<file path="src/rtl/clear_score_pkg.sv">
// Shared types and lookup helpers for the line-clear / scoring controller.
// The flash lengths are passed in as arguments so that the package stays free of module parameters.
package clear_score_pkg;

    typedef enum logic [1:0] {
        IDLE  = 2'd0,
        FLASH = 2'd1,
        CLEAR = 2'd2,
        SCORE = 2'd3
    } state_t;

    localparam int FLASH_W = 8;

    function automatic logic [3:0] base_points(input logic [2:0] n);
        logic [3:0] pts;
        case (n)
            3'd0:    pts = 4'd0;
            3'd1:    pts = 4'd1;
            3'd2:    pts = 4'd3;
            3'd3:    pts = 4'd5;
            default: pts = 4'd8;
        endcase
        return pts;
    endfunction

    function automatic logic [FLASH_W-1:0] flash_len(input logic [2:0] n,
                                                     input int f1, input int f2,
                                                     input int f3, input int f4);
        logic [FLASH_W-1:0] len;
        case (n)
            3'd1:    len = FLASH_W'(f1);
            3'd2:    len = FLASH_W'(f2);
            3'd3:    len = FLASH_W'(f3);
            default: len = FLASH_W'(f4);
        endcase
        return len;
    endfunction

endpackage

</file>
<file path="src/rtl/clear_score_ctrl_flash_timer.sv">
// Loadable down-counter driving a registered enable for exactly load_val cycles.
// last marks the final active cycle so the owner can step on without an extra bubble.
module flash_timer
    import clear_score_pkg::*;
#(
    parameter int W = FLASH_W
) (
    input  logic         clk,
    input  logic         rst,
    input  logic         clr,
    input  logic         load,
    input  logic [W-1:0] load_val,
    output logic         hit,
    output logic         last
);

    logic [W-1:0] cnt_reg;
    logic         hit_reg;

    always_ff @(posedge clk or posedge rst) begin
        if (rst) begin
            cnt_reg <= '0;
            hit_reg <= 1'b0;
        end else if (clr) begin
            cnt_reg <= '0;
            hit_reg <= 1'b0;
        end else if (load) begin
            cnt_reg <= load_val;
            hit_reg <= (load_val != '0);
        end else if (cnt_reg != '0) begin
            cnt_reg <= cnt_reg - W'(1);
            hit_reg <= (cnt_reg > W'(1));
        end else begin
            hit_reg <= 1'b0;
        end
    end

    assign hit  = hit_reg;
    assign last = (cnt_reg == W'(1));

endmodule

</file>
<file path="src/rtl/clear_score_ctrl.sv">
// Post-lock sequencer: flash, board collapse handshake, then score by repeated addition
// of the per-line base value, once per (level+1) latched at acceptance.
module clear_score_ctrl
    import clear_score_pkg::*;
#(
    parameter int FLASH_1    = 3,
    parameter int FLASH_2    = 8,
    parameter int FLASH_3    = 15,
    parameter int FLASH_4    = 24,
    parameter int SCORE_W    = 16,
    parameter int LEVEL_STEP = 10
) (
    input  logic               clk,
    input  logic               rst,
    input  logic               game_clr,
    input  logic               lock_valid,
    input  logic [2:0]         lock_lines,
    output logic               lock_ready,
    output logic               hit_flash,
    output logic               board_clear_go,
    input  logic               board_clear_done,
    output logic               busy,
    output logic [SCORE_W-1:0] score,
    output logic [9:0]         lines_total,
    output logic [3:0]         level
);

    state_t             state_reg, state_next;
    logic [2:0]         n_reg;
    logic [4:0]         mult_reg;
    logic               clear_first_reg;
    logic [SCORE_W-1:0] score_reg;
    logic [9:0]         lines_reg;
    logic [3:0]         level_reg;
    logic [7:0]         lvl_cnt_reg;

    logic [2:0]         n_eff;
    logic               accept;
    logic               done_seen;
    logic               timer_hit;
    logic               timer_last;
    logic [10:0]        lines_sum;
    logic [7:0]         lvl_sum;
    logic [SCORE_W:0]   score_sum;

    assign n_eff     = (lock_lines > 3'd4) ? 3'd4 : lock_lines;
    assign accept    = lock_valid && (state_reg == IDLE) && !game_clr && (n_eff != 3'd0);
    // The go cycle itself never counts as completion, even if done is already high.
    assign done_seen = (state_reg == CLEAR) && !clear_first_reg && board_clear_done;

    assign lines_sum = {1'b0, lines_reg} + {8'b0, n_reg};
    assign lvl_sum   = lvl_cnt_reg + {5'b0, n_reg};
    assign score_sum = {1'b0, score_reg} + (SCORE_W+1)'(base_points(n_reg));

    flash_timer #(.W(FLASH_W)) u_flash (
        .clk      (clk),
        .rst      (rst),
        .clr      (game_clr),
        .load     (accept),
        .load_val (flash_len(n_eff, FLASH_1, FLASH_2, FLASH_3, FLASH_4)),
        .hit      (timer_hit),
        .last     (timer_last)
    );

    always_comb begin
        state_next = state_reg;
        case (state_reg)
            IDLE:    if (accept)          state_next = FLASH;
            FLASH:   if (timer_last)      state_next = CLEAR;
            CLEAR:   if (done_seen)       state_next = SCORE;
            SCORE:   if (mult_reg <= 5'd1) state_next = IDLE;
            default:                      state_next = IDLE;
        endcase
        if (game_clr) begin
            state_next = IDLE;
        end
    end

    always_ff @(posedge clk or posedge rst) begin
        if (rst) begin
            state_reg       <= IDLE;
            n_reg           <= '0;
            mult_reg        <= '0;
            clear_first_reg <= 1'b0;
            score_reg       <= '0;
            lines_reg       <= '0;
            level_reg       <= '0;
            lvl_cnt_reg     <= '0;
        end else if (game_clr) begin
            state_reg       <= IDLE;
            n_reg           <= '0;
            mult_reg        <= '0;
            clear_first_reg <= 1'b0;
            score_reg       <= '0;
            lines_reg       <= '0;
            level_reg       <= '0;
            lvl_cnt_reg     <= '0;
        end else begin
            state_reg       <= state_next;
            clear_first_reg <= (state_reg == FLASH) && (state_next == CLEAR);
            if (accept) begin
                n_reg    <= n_eff;
                mult_reg <= {1'b0, level_reg} + 5'd1;
            end
            if (done_seen) begin
                lines_reg <= lines_sum[10] ? 10'd1023 : lines_sum[9:0];
                if (lvl_sum >= 8'(LEVEL_STEP)) begin
                    lvl_cnt_reg <= lvl_sum - 8'(LEVEL_STEP);
                    if (level_reg != 4'd15) begin
                        level_reg <= level_reg + 4'd1;
                    end
                end else begin
                    lvl_cnt_reg <= lvl_sum;
                end
            end
            if (state_reg == SCORE) begin
                score_reg <= score_sum[SCORE_W] ? '1 : score_sum[SCORE_W-1:0];
                mult_reg  <= mult_reg - 5'd1;
            end
        end
    end

    assign lock_ready     = (state_reg == IDLE);
    assign busy           = (state_reg != IDLE);
    assign board_clear_go = (state_reg == CLEAR) && clear_first_reg;
    assign hit_flash      = timer_hit;
    assign score          = score_reg;
    assign lines_total    = lines_reg;
    assign level          = level_reg;

endmodule
</file>
<file path="config.mk">
export PLATFORM = asap7
export DESIGN_NAME = clear_score_ctrl
export DESIGN_NICKNAME = d
export VERILOG_FILES = /design/src/rtl/clear_score_pkg.sv /design/src/rtl/clear_score_ctrl_flash_timer.sv /design/src/rtl/clear_score_ctrl.sv
export SDC_FILE = /design/constraint.sdc
export NUM_CORES = 1
export LEC_CHECK = 0
export BUFFER_PORTS_ARGS = -buffer_cell BUFx2_ASAP7_75t_R
export CAP_MARGIN = 20
export CORE_UTILIZATION = 50
export CORNER = WC
export CTS_BUF_LIST = BUFx2_ASAP7_75t_R BUFx4_ASAP7_75t_R BUFx8_ASAP7_75t_R
export CTS_CLUSTER_SIZE = 25
export DETAILED_ROUTE_END_ITERATION = 12
export GPL_ROUTABILITY_DRIVEN = 0
export GPL_TIMING_DRIVEN = 0
export HOLD_SLACK_MARGIN = 5.0
export PLACE_DENSITY = 0.68
export SYNTH_ARGS = -nofsm -noshare
export SYNTH_HDL_FRONTEND = slang
export SYNTH_SLANG_ARGS = --single-unit
</file>
<file path="constraint.sdc">
# times in ps, capacitances in fF
create_clock -name clk -period 1200 [get_ports clk]
set_input_delay 120 -clock clk [delete_from_list [all_inputs] [get_ports clk]]
set_output_delay 120 -clock clk [all_outputs]
set_load 10 [all_outputs]
</file>
After elaboration in Yosys (flattened, before gate mapping)

Cells that the tools add are included.

Register bits after elaboration: 58
Logic and storage cells: 92

Add/subtract/negate cells: 8
$lt $le $gt $ge: 4
Equal/unequal tests: 12
Multiplexer cells: 35
Reduce and logical (&&, ||, !) cells: 23

Operators by type and width:

| kind                  | number |
|---|---|
| $mux W16              | 3 |
| $mux W8               | 6 |
| $mux W10              | 3 |
| $add A16 B4 Y17       | 1 |
| $mux W4               | 4 |
| $pmux W4 S4           | 1 |
| $reduce_bool A8 Y1    | 2 |
| $mux W5               | 3 |
| $pmux W5 S3           | 1 |
| $eq A3 B2 Y1 const B  | 4 |
| $mux W2               | 6 |
| $reduce_bool A2 Y1    | 6 |
| $add A10 B3 Y11       | 1 |
| $mux W3               | 3 |
| $reduce_bool A3 Y1    | 3 |
| $add A8 B3 Y8         | 1 |
| $eq A8 B1 Y1 const B  | 1 |
| $ge A8 B4 Y1 const B  | 1 |
| $gt A8 B1 Y1 const B  | 1 |
| $pmux W2 S4           | 1 |
| $sub A8 B1 Y8 const B | 1 |
| $sub A8 B4 Y8 const B | 1 |
| $logic_and A1 B1 Y1   | 7 |
| $eq A2 B2 Y1 const B  | 3 |
| other kinds (13)      | 18 |

Longest topological paths before layout

Gate-level depths: netlist of the first run.

Depth in word-level cells: 10
Depth in mapped cells: 13
Depth with buffers taken out: 10

Hierarchy

From an unflattened synthesis of the first run, not the netlist that was laid out.

Cell total of the unflattened synthesis: 442
Area total of the unflattened synthesis: 58.728 um^2

By module, submodules not included:

| module           | instances | cells each | area each (um^2) | sequential area each (um^2) |
|---|---|---|---|---|
| clear_score_ctrl | 1         | 380        | 50.068           | 18.575 |
| flash_timer      | 1         | 62         | 8.661            | 3.412 |

Worst setup path after synthesis of the first run

No wires, ideal clock.

Path kind: register to register
Start point: register n_reg[2]
End point: register score_reg[10], in the netlist score[10]
Setup time: 33.4 ps
Data arrival time: 617.4 ps
Required time: 1166.6 ps
Setup slack: 549.2 ps
Stages on the path, launching flop included: 14
Buffers on the path: 3
Clock period less this slack: 650.8 ps
Path through: DFFASRHQNx1 -> BUFx3 -> INVx1 -> AO21x1 -> NOR2x1 -> FAx1 -> MAJx2 -> OA22x2 -> BUFx3 -> OR2x2 -> BUFx3 -> OR4x1 -> AO221x1 -> INVx2

Longest elaborated chain between the ends: 6
Elaborated cells on any way between the ends: 9
Classes of those cells: 1 x add/sub; 3 x eq/ne; 4 x mux; 1 x reduce/logical

RTL lines:

| item                                       | line                    | RTL |
|---|---|---|
| start: declaration                         | clear_score_ctrl.sv:29  | `logic [2:0] n_reg;` |
| start signal: assignment                   | clear_score_ctrl.sv:102 | `n_reg <= n_eff;` |
| $eq A3 B2 Y1, or another cell as far along | clear_score_pkg.sv:16   | `case (n)` |
| $pmux W4 S4 *                              | clear_score_pkg.sv:16   |  |
| $add A16 B4 Y17 *                          | clear_score_ctrl.sv:53  | `assign score_sum = {1'b0, score_reg} + (SCORE_W+1)'(base_points(n_reg));` |
| $mux W16 *                                 | clear_score_ctrl.sv:117 | `score_reg <= score_sum[SCORE_W] ? '1 : score_sum[SCORE_W-1:0];` |
| $mux W16 *                                 | clear_score_ctrl.sv:116 | `if (state_reg == SCORE) begin` |
| $mux W16 *                                 | clear_score_ctrl.sv:89  | `end else if (game_clr) begin` |
| end signal: assignment                     | clear_score_ctrl.sv:117 |  |
| end: declaration                           | clear_score_ctrl.sv:32  | `logic [SCORE_W-1:0] score_reg;` |

Every way passes the cells marked *; elsewhere a longest branch is shown, timed or not. The select of a mux whose other input is x is not followed.
A chain may end at the register's enable or synchronous reset.

Final worst setup path of the first run

Start point: register n_reg[2]
End point: register score_reg[2], in the netlist score[2]

The elaborated chain is that of the path after synthesis.

==> summary.txt, run 1 <==
Logic synthesis
  • Gate Count Post-Synth: 413
  • Synth Flop Type: DFFASRHQNx1
  • Area leader, netlist: DFFASRHQNx1
  • Syn Area/Cell: 0.135 um2
  • Synth unique cells: 41
  • Share of the synthesized area in the top cell type: 0.393
  • Synth top area cells: DFFASRHQNx1 39%, OR3x1 4.7%, INVx1 4.6%
  • YS warnings: 1
  • Register area share after synthesis: 0.393
  • Synthesized area: 55.9 um2
  • Ys async rst share: 1.00
  • Seq cells post-synth: 58

Layout
  • Most frequent cells in the layout: 73 x BUFx2, 58 x INVx1, 58 x DFFASRHQNx1, 58 x TIEHIx1, 30 x OR3x1
  • FF+latch area: 22.0 um2
  • Area of the multi-input gates: 28.1 um2
  • Number of flip-flops in the largest register: 16
  • Fraction of layout cells with a size suffix above 1: 0.334
  • Area growth syn-to-layout: 16.8%
  • Ant. Diodes: 0
  • # fillers: 595
  • Final net count: 535
  • Most common cell after layout, fill and taps aside: BUFx2

GRT
  • Grt M2 use: 0.198
  • GR Util M4: 0.0234
  • Global route overflow: 0
  • Vias in the first global route: 3750
  • Global-route wire length before repair: 1840 um
  • GRT Util Overall: 0.0892
  • Layer with the highest usage: M2
  • M3 usage: 0.184
  • Largest net degree at the start of global routing: 23

Placed design
  • I/O Buffers: 40
  • Pre-CTS WS: 513 ps
  • Final HPWL DP: 870 um

Clock tree
  • Clock Tree Buf Depth: 2
  • Clock transition at path regs: 49 ps
  • CTS tree: done
  • Clk root buf: BUFx2
  • CTS Sinks: 58
  • CTS buffer count: 9
  • Post-CTS setup buffers: 0
  • H-tree depth: 3
  • CTS resizes: 0
  • Cts hold-fix bufs: 0
  • Worst-Skew Late Latency: 96 ps

Worst setup path
  • Most used cell, CP: BUFx3
  • Crit path cell chain: BUFx3, INVx1, AO21x1, NOR2x1, FAx1, MAJx2, OA22x2, BUFx3, OR3x1, BUFx3, AND2x4, AO221x1, INVx2
  • Largest stage delay, worst path: 109 ps
  • CP Data Required Time: 1265 ps
  • Setup CP Type: flip-flop to flip-flop
  • Arrival time worst endpoint: 759 ps
  • Setup crit start kind: flip-flop
  • Critical path fanouts, max: 9
  • CP endpoint kind: flip-flop
  • CP max-delay cell: DFFASRHQNx1

Power and ir drop
  • Leakage: 753 nW
  • Maximum vdd drop: 0.725 mV
  • Pwr Density: 1480 nW/um2

Timing
  • Total negative slack: 0 ps
  • Final Hold Fails: 0
  • Fmax achieved: 1440 MHz
  • Clk_skew: 10.1 ps
  • Worst relative slew slack: 0.546
  • Max-slew violations: 0
  • Final worst slack: 506 ps
  • Unrepaired setup endpoints after global routing: no
  • Slew @ Worst Pin: 145 ps
  • Final setup violation count: 0
  • Period minus WS final: 694 ps
  • Fin crit share: 0.578

Flow run
  • Number of max-cap violations: 0

Floorplan
  • Die Wd: 12.6 um
  • Total die area: 158 um2
  • Initial core utilization: 0.517
  • Die H: 12.6 um
  • Boundary pin count: 42
  • Num rows: 38
  • Core area: 108 um2

Route
  • Antenna-violating nets left: 0
  • DR pass1 iterations: 3
  • Via count: 4184
  • DR iter-0 viols: 103
  • Vias per cell: 6.94
  • Final WL: 1150 um
  • Drt wl/cell: 1.91 um
  • Post-route DRC: 0

Outcome
  • Status: finished clean

Min path
  • Min-delay worst type: primary input to asynchronous set/reset pin
[metrics by stage]
| stage | total power [W] | instance area, um2 | instances | util | hold slack [ps] |
|---|---|---|---|---|---|
| after floorplan | 0.0000653 | 58.4 | 470 | - | 84.2 |
| after global placement | 0.0000693 | 63.5 | 586 | 0.588 | 86.9 |
| after detailed placement | 0.0000701 | 64.0 | 588 | 0.593 | 88.3 |
| after CTS | 0.0000970 | 65.3 | 603 | 0.604 | 39.5 |
| after global routing | 0.000100 | 65.3 | 603 | 0.604 | 34.5 |
| final | 0.0000968 | 65.3 | 603 | 0.604 | 39.8 |
[final timing paths]
check / cells after the start / slack [ps] / startpoint / end
setup / recovery: 13 / 506 / n_reg[2] / score[2]
hold / removal: 2 / 40 / rst / score[10]
setup reg to reg: 13 / 506 / n_reg[2] / score[2]
hold reg to reg: 1 / 87 / u_flash.cnt_reg[7] / u_flash.cnt_reg[7]
max in group asynchronous: 4 / 1010 / rst / clear_first_reg
min in group clk: 3 / 64 / lock_lines[1] / u_flash.cnt_reg[3]
[synth_stat cells, types with 9 or more instances]
library cell and n:
INVx1 59, DFFASRHQNx1 58, OR3x1 30, AO21x1 28
BUFx2 23, AND3x1 16, NOR2x1 15, OA21x2 15
NAND2x1 14, OA211x2 14, OR4x1 14, AND2x2 12
XNOR2x2 12, OAI21x1 9, OR2x2 9
[cell type report]
cell class,count,share of cell area
repair buffers,42,0.0523
multi-input cells,254,0.430
clock buffers,12,0.0165
clock inverters,3,0.00268
tie cells,58,0.0389
plain buffers,33,0.0422
flip-flops and latches,58,0.337
inverters,67,0.0471
well taps,76,0.0339
[cell families (layout without fill, tap and decap cells)]
family,after synthesis,after routing,share of synthesized area
other,1,58,0.000783
buffers and inverters,100,157,0.104
adder cells (fa/ha/maj),6,6,0.0193
flip-flops,58,58,0.393
AND/OR/NAND/NOR,122,122,0.202
AO/OA/AOI/OAI,110,110,0.235
XOR/XNOR,16,16,0.0459
[worst max-delay path, delay by kind of cell (launching register included)]
kind | cells | cell delay, ps
flops | 1 | 109
buf+inv | 5 | 179
compound gates | 3 | 135
simple gates | 3 | 120
fa+ha+maj | 2 | 118
[where the power goes]
part	leakage [nW]	switching, W	internal, W
Clock	18.2	0.0000160	0.0000114
Combinational	628	0.0000178	0.0000167
Sequential	108	0.00000338	0.0000308
[metal layers]
layer  wire length (um)  vias up  part of all wire
M5                   28        0             0.024
M7                    0        -                 0
M3                  588      266              0.51
M6                    0        0                 0
M1                    -     1573                 -
M4                  100       36             0.087
M2                  432     2309              0.38
Power figures use the tool's default switching activity.
==> run 2, diff against run 1 <==
--- a/config.mk
+++ b/config.mk
@@ -15,7 +15,7 @@
 export GPL_ROUTABILITY_DRIVEN = 0
 export GPL_TIMING_DRIVEN = 0
 export HOLD_SLACK_MARGIN = 5.0
-export PLACE_DENSITY = 0.68
+export PLACE_DENSITY = 0.71
 export SYNTH_ARGS = -nofsm -noshare
 export SYNTH_HDL_FRONTEND = slang
 export SYNTH_SLANG_ARGS = --single-unit
==> constraint.sdc (replaced) <==
# times in ps, capacitances in fF
create_clock -name clk -period 570 [get_ports clk]
set_input_delay 57 -clock clk [delete_from_list [all_inputs] [get_ports clk]]
set_output_delay 57 -clock clk [all_outputs]
set_load 10 [all_outputs]
==> run 2 against run 1 <==
Net effect:
- fmax rose by 17%
- sequential share of layout area fell by 1.2 points
- critical path type unchanged
- global-route usage rose by 0.27 points
- die area did not move
- the run now ends with negative setup slack unresolved
- register-to-register slack got worse by 530 ps
- highest routed layer unchanged
- critical endpoint is now score[0]
- largest cell class unchanged
==> summary.txt, run 2 (synthesized netlist as in run 1, its figures left out) <==
Outcome
  • Status: complete, but fails checks
  • Failing checks: negative setup slack

Route
  • Post-route DRC: 0 (unchanged)
  • Drt wl/cell: 1.87 um (-2.1%)
  • DR iter-0 viols: 115 (+12%)
  • Via count: 4313 (+3.1%)
  • Antenna-violating nets left: 0 (unchanged)
  • Final WL: 1170 um (+2.1%)
  • Vias per cell: 6.86 (-1.2%)
  • DR pass1 iterations: 4 (+1)

Clock tree
  • CTS tree: done
  • H-tree depth: 3 (unchanged)
  • Worst-Skew Late Latency: 94 ps (about the same)
  • CTS Sinks: 58 (unchanged)
  • Clock transition at path regs: 48 ps (-2 ps)
  • Clk root buf: BUFx2
  • CTS buffer count: 9 (unchanged)
  • Clock Tree Buf Depth: 2 (unchanged)

Floorplan
  • Die Wd: 12.6 um (unchanged)
  • Total die area: 158 um2 (unchanged)
  • Num rows: 38 (unchanged)
  • Core area: 108 um2 (unchanged)
  • Die H: 12.6 um (unchanged)
  • Initial core utilization: 0.517 (unchanged)
  • Boundary pin count: 42 (unchanged)

Flow run
  • Number of max-cap violations: 0 (unchanged)

Worst setup path
  • CP Data Required Time: 635 ps (-629 ps)
  • Setup CP Type: flip-flop to flip-flop
  • Reg2Reg Setup Slack: -22 ps (-528 ps)
  • Critical path fanouts, max: 8 (-1)
  • Setup crit start kind: flip-flop
  • CP endpoint kind: flip-flop
  • Arrival time worst endpoint: 658 ps (-101 ps)

Power and ir drop
  • Power, Total: 0.000209 W (+120%)
  • Leakage: 811 nW (+7.6%)
  • Pwr Density: 3080 nW/um2 (+110%)
  • Maximum vdd drop: 1.95 mV (+170%)

Timing
  • Fmax achieved: 1690 MHz (+17%)
  • Period minus WS final: 592 ps (-102 ps)
  • Worst relative slew slack: 0.563 (+0.0175)
  • Final worst slack: -22.4 ps (-528 ps)
  • Unrepaired setup endpoints after global routing: yes
  • Fin crit share: 1.04 (+0.461)
  • Clk_skew: 8.51 ps (-1.64 ps)
  • Slew @ Worst Pin: 140 ps (-5.60 ps)
  • Hold Slack: 13.7 ps (-26.1 ps)
  • Final setup violation count: 17 (+17)
  • Max-slew violations: 0 (unchanged)
  • Final Hold Fails: 0 (unchanged)

Layout
  • Most common cell after layout, fill and taps aside: BUFx2
  • Area growth syn-to-layout: 21.3%
  • Ant. Diodes: 0 (unchanged)
  • Final net count: 560 (+4.7%)
  • Number of flip-flops in the largest register: 16 (unchanged)
  • # fillers: 614 (+3.2%)
  • Most frequent cells in the layout: 97 x BUFx2, 58 x DFFASRHQNx1, 58 x TIEHIx1
  • Finished Cell Area: 67.8 um2 (+3.8%)
  • Fraction of layout cells with a size suffix above 1: 0.380 (+0.0458)

Placed design
  • I/O Buffers: 40 (unchanged)
  • DP Area: 64.3 um2 (+0.46%)
  • Pre-CTS WS: -77.1 ps (-590 ps)
  • Final HPWL DP: 838 um (-3.6%)

GRT
  • GRT Util Overall: 0.0920 (+0.00271)
  • Vias in the first global route: 4019 (+7.2%)
  • Largest net degree at the start of global routing: 24 (+4.3%)
  • Global route overflow: 0 (unchanged)
  • Global-route wire length before repair: 1920 um (+4.4%)

Min path
  • Min-delay worst type: primary input to flip-flop
run 2: critical path, stage by stage (launching register included):
cell         delay, ps
DFFASRHQNx1        102
BUFx6f              36
INVx5                9
AO21x1              38
NOR2x1              30
FAx1                52
MAJx2               53
OA22x2              55
OR3x1               54
BUFx6f              33
AND2x4              35
AO221x1             51
INVx2               13
run 2: path summary, 6_finish.rpt:
path | from | endpoint | cells past startpoint
max in group asynchronous | rst | lines_total[8] | 5
max | n_reg[2] | score[0] | 12
min | game_clr | score[9] | 3
max reg2reg | n_reg[2] | score[0] | 12
min reg2reg | mult_reg[2] | mult_reg[2] | 1
min in group asynchronous | rst | score[7] | 4
run 2: layout make-up:
| cell class | count | area, um2 | area share |
|---|---|---|---|
| inverters | 67 | 3.15 | 0.0465 |
| well taps | 76 | 2.22 | 0.0327 |
| clock buffers | 14 | 1.22 | 0.0181 |
| tie cells | 58 | 2.54 | 0.0374 |
| flip-flops and latches | 58 | 22.0 | 0.324 |
| repair buffers | 71 | 5.63 | 0.0830 |
| clock inverters | 2 | 0.131 | 0.00194 |
| plain buffers | 29 | 2.58 | 0.0381 |
| multi-input cells | 254 | 28.3 | 0.418 |
run 2: stage by stage:
| step | cells | setup TNS [ps] | util |
|---|---|---|---|
| 2_1_floorplan | 470 | -330 | - |
| 3_3_place_gp | 586 | -965 | 0.590 |
| 3_5_place_dp | 588 | -1049 | 0.595 |
| 4_1_cts | 625 | -225 | 0.624 |
| 5_1_grt | 629 | -536 | 0.627 |
| 6_report | 629 | -227 | 0.627 |
run 2: layer usage:
metal / GRT usage / up-vias / wire (um)
M1: - / 1624 / -
M2: 0.218 / 2390 / 440
M6: 0 / 0 / 0
M3: 0.184 / 268 / 594
M5: 0.0249 / 0 / 25
M7: 0 / - / 0
M4: 0.0224 / 31 / 113
run 2: what timing repair did:
action                                 in CTS  in global routing
gates resized for setup                     9                  1
setup endpoints to repair                  30                 31
hold buffers                                3                  0
endpoints found under the hold margin      16                  0
pin swaps                                  22                 11
setup buffers                              22                  5
run 2: where the power goes:
part	leakage [nW]	switching (W)	internal [W]
Combinational	683	0.0000384	0.0000372
Clock	19.7	0.0000340	0.0000264
Sequential	108	0.00000704	0.0000649
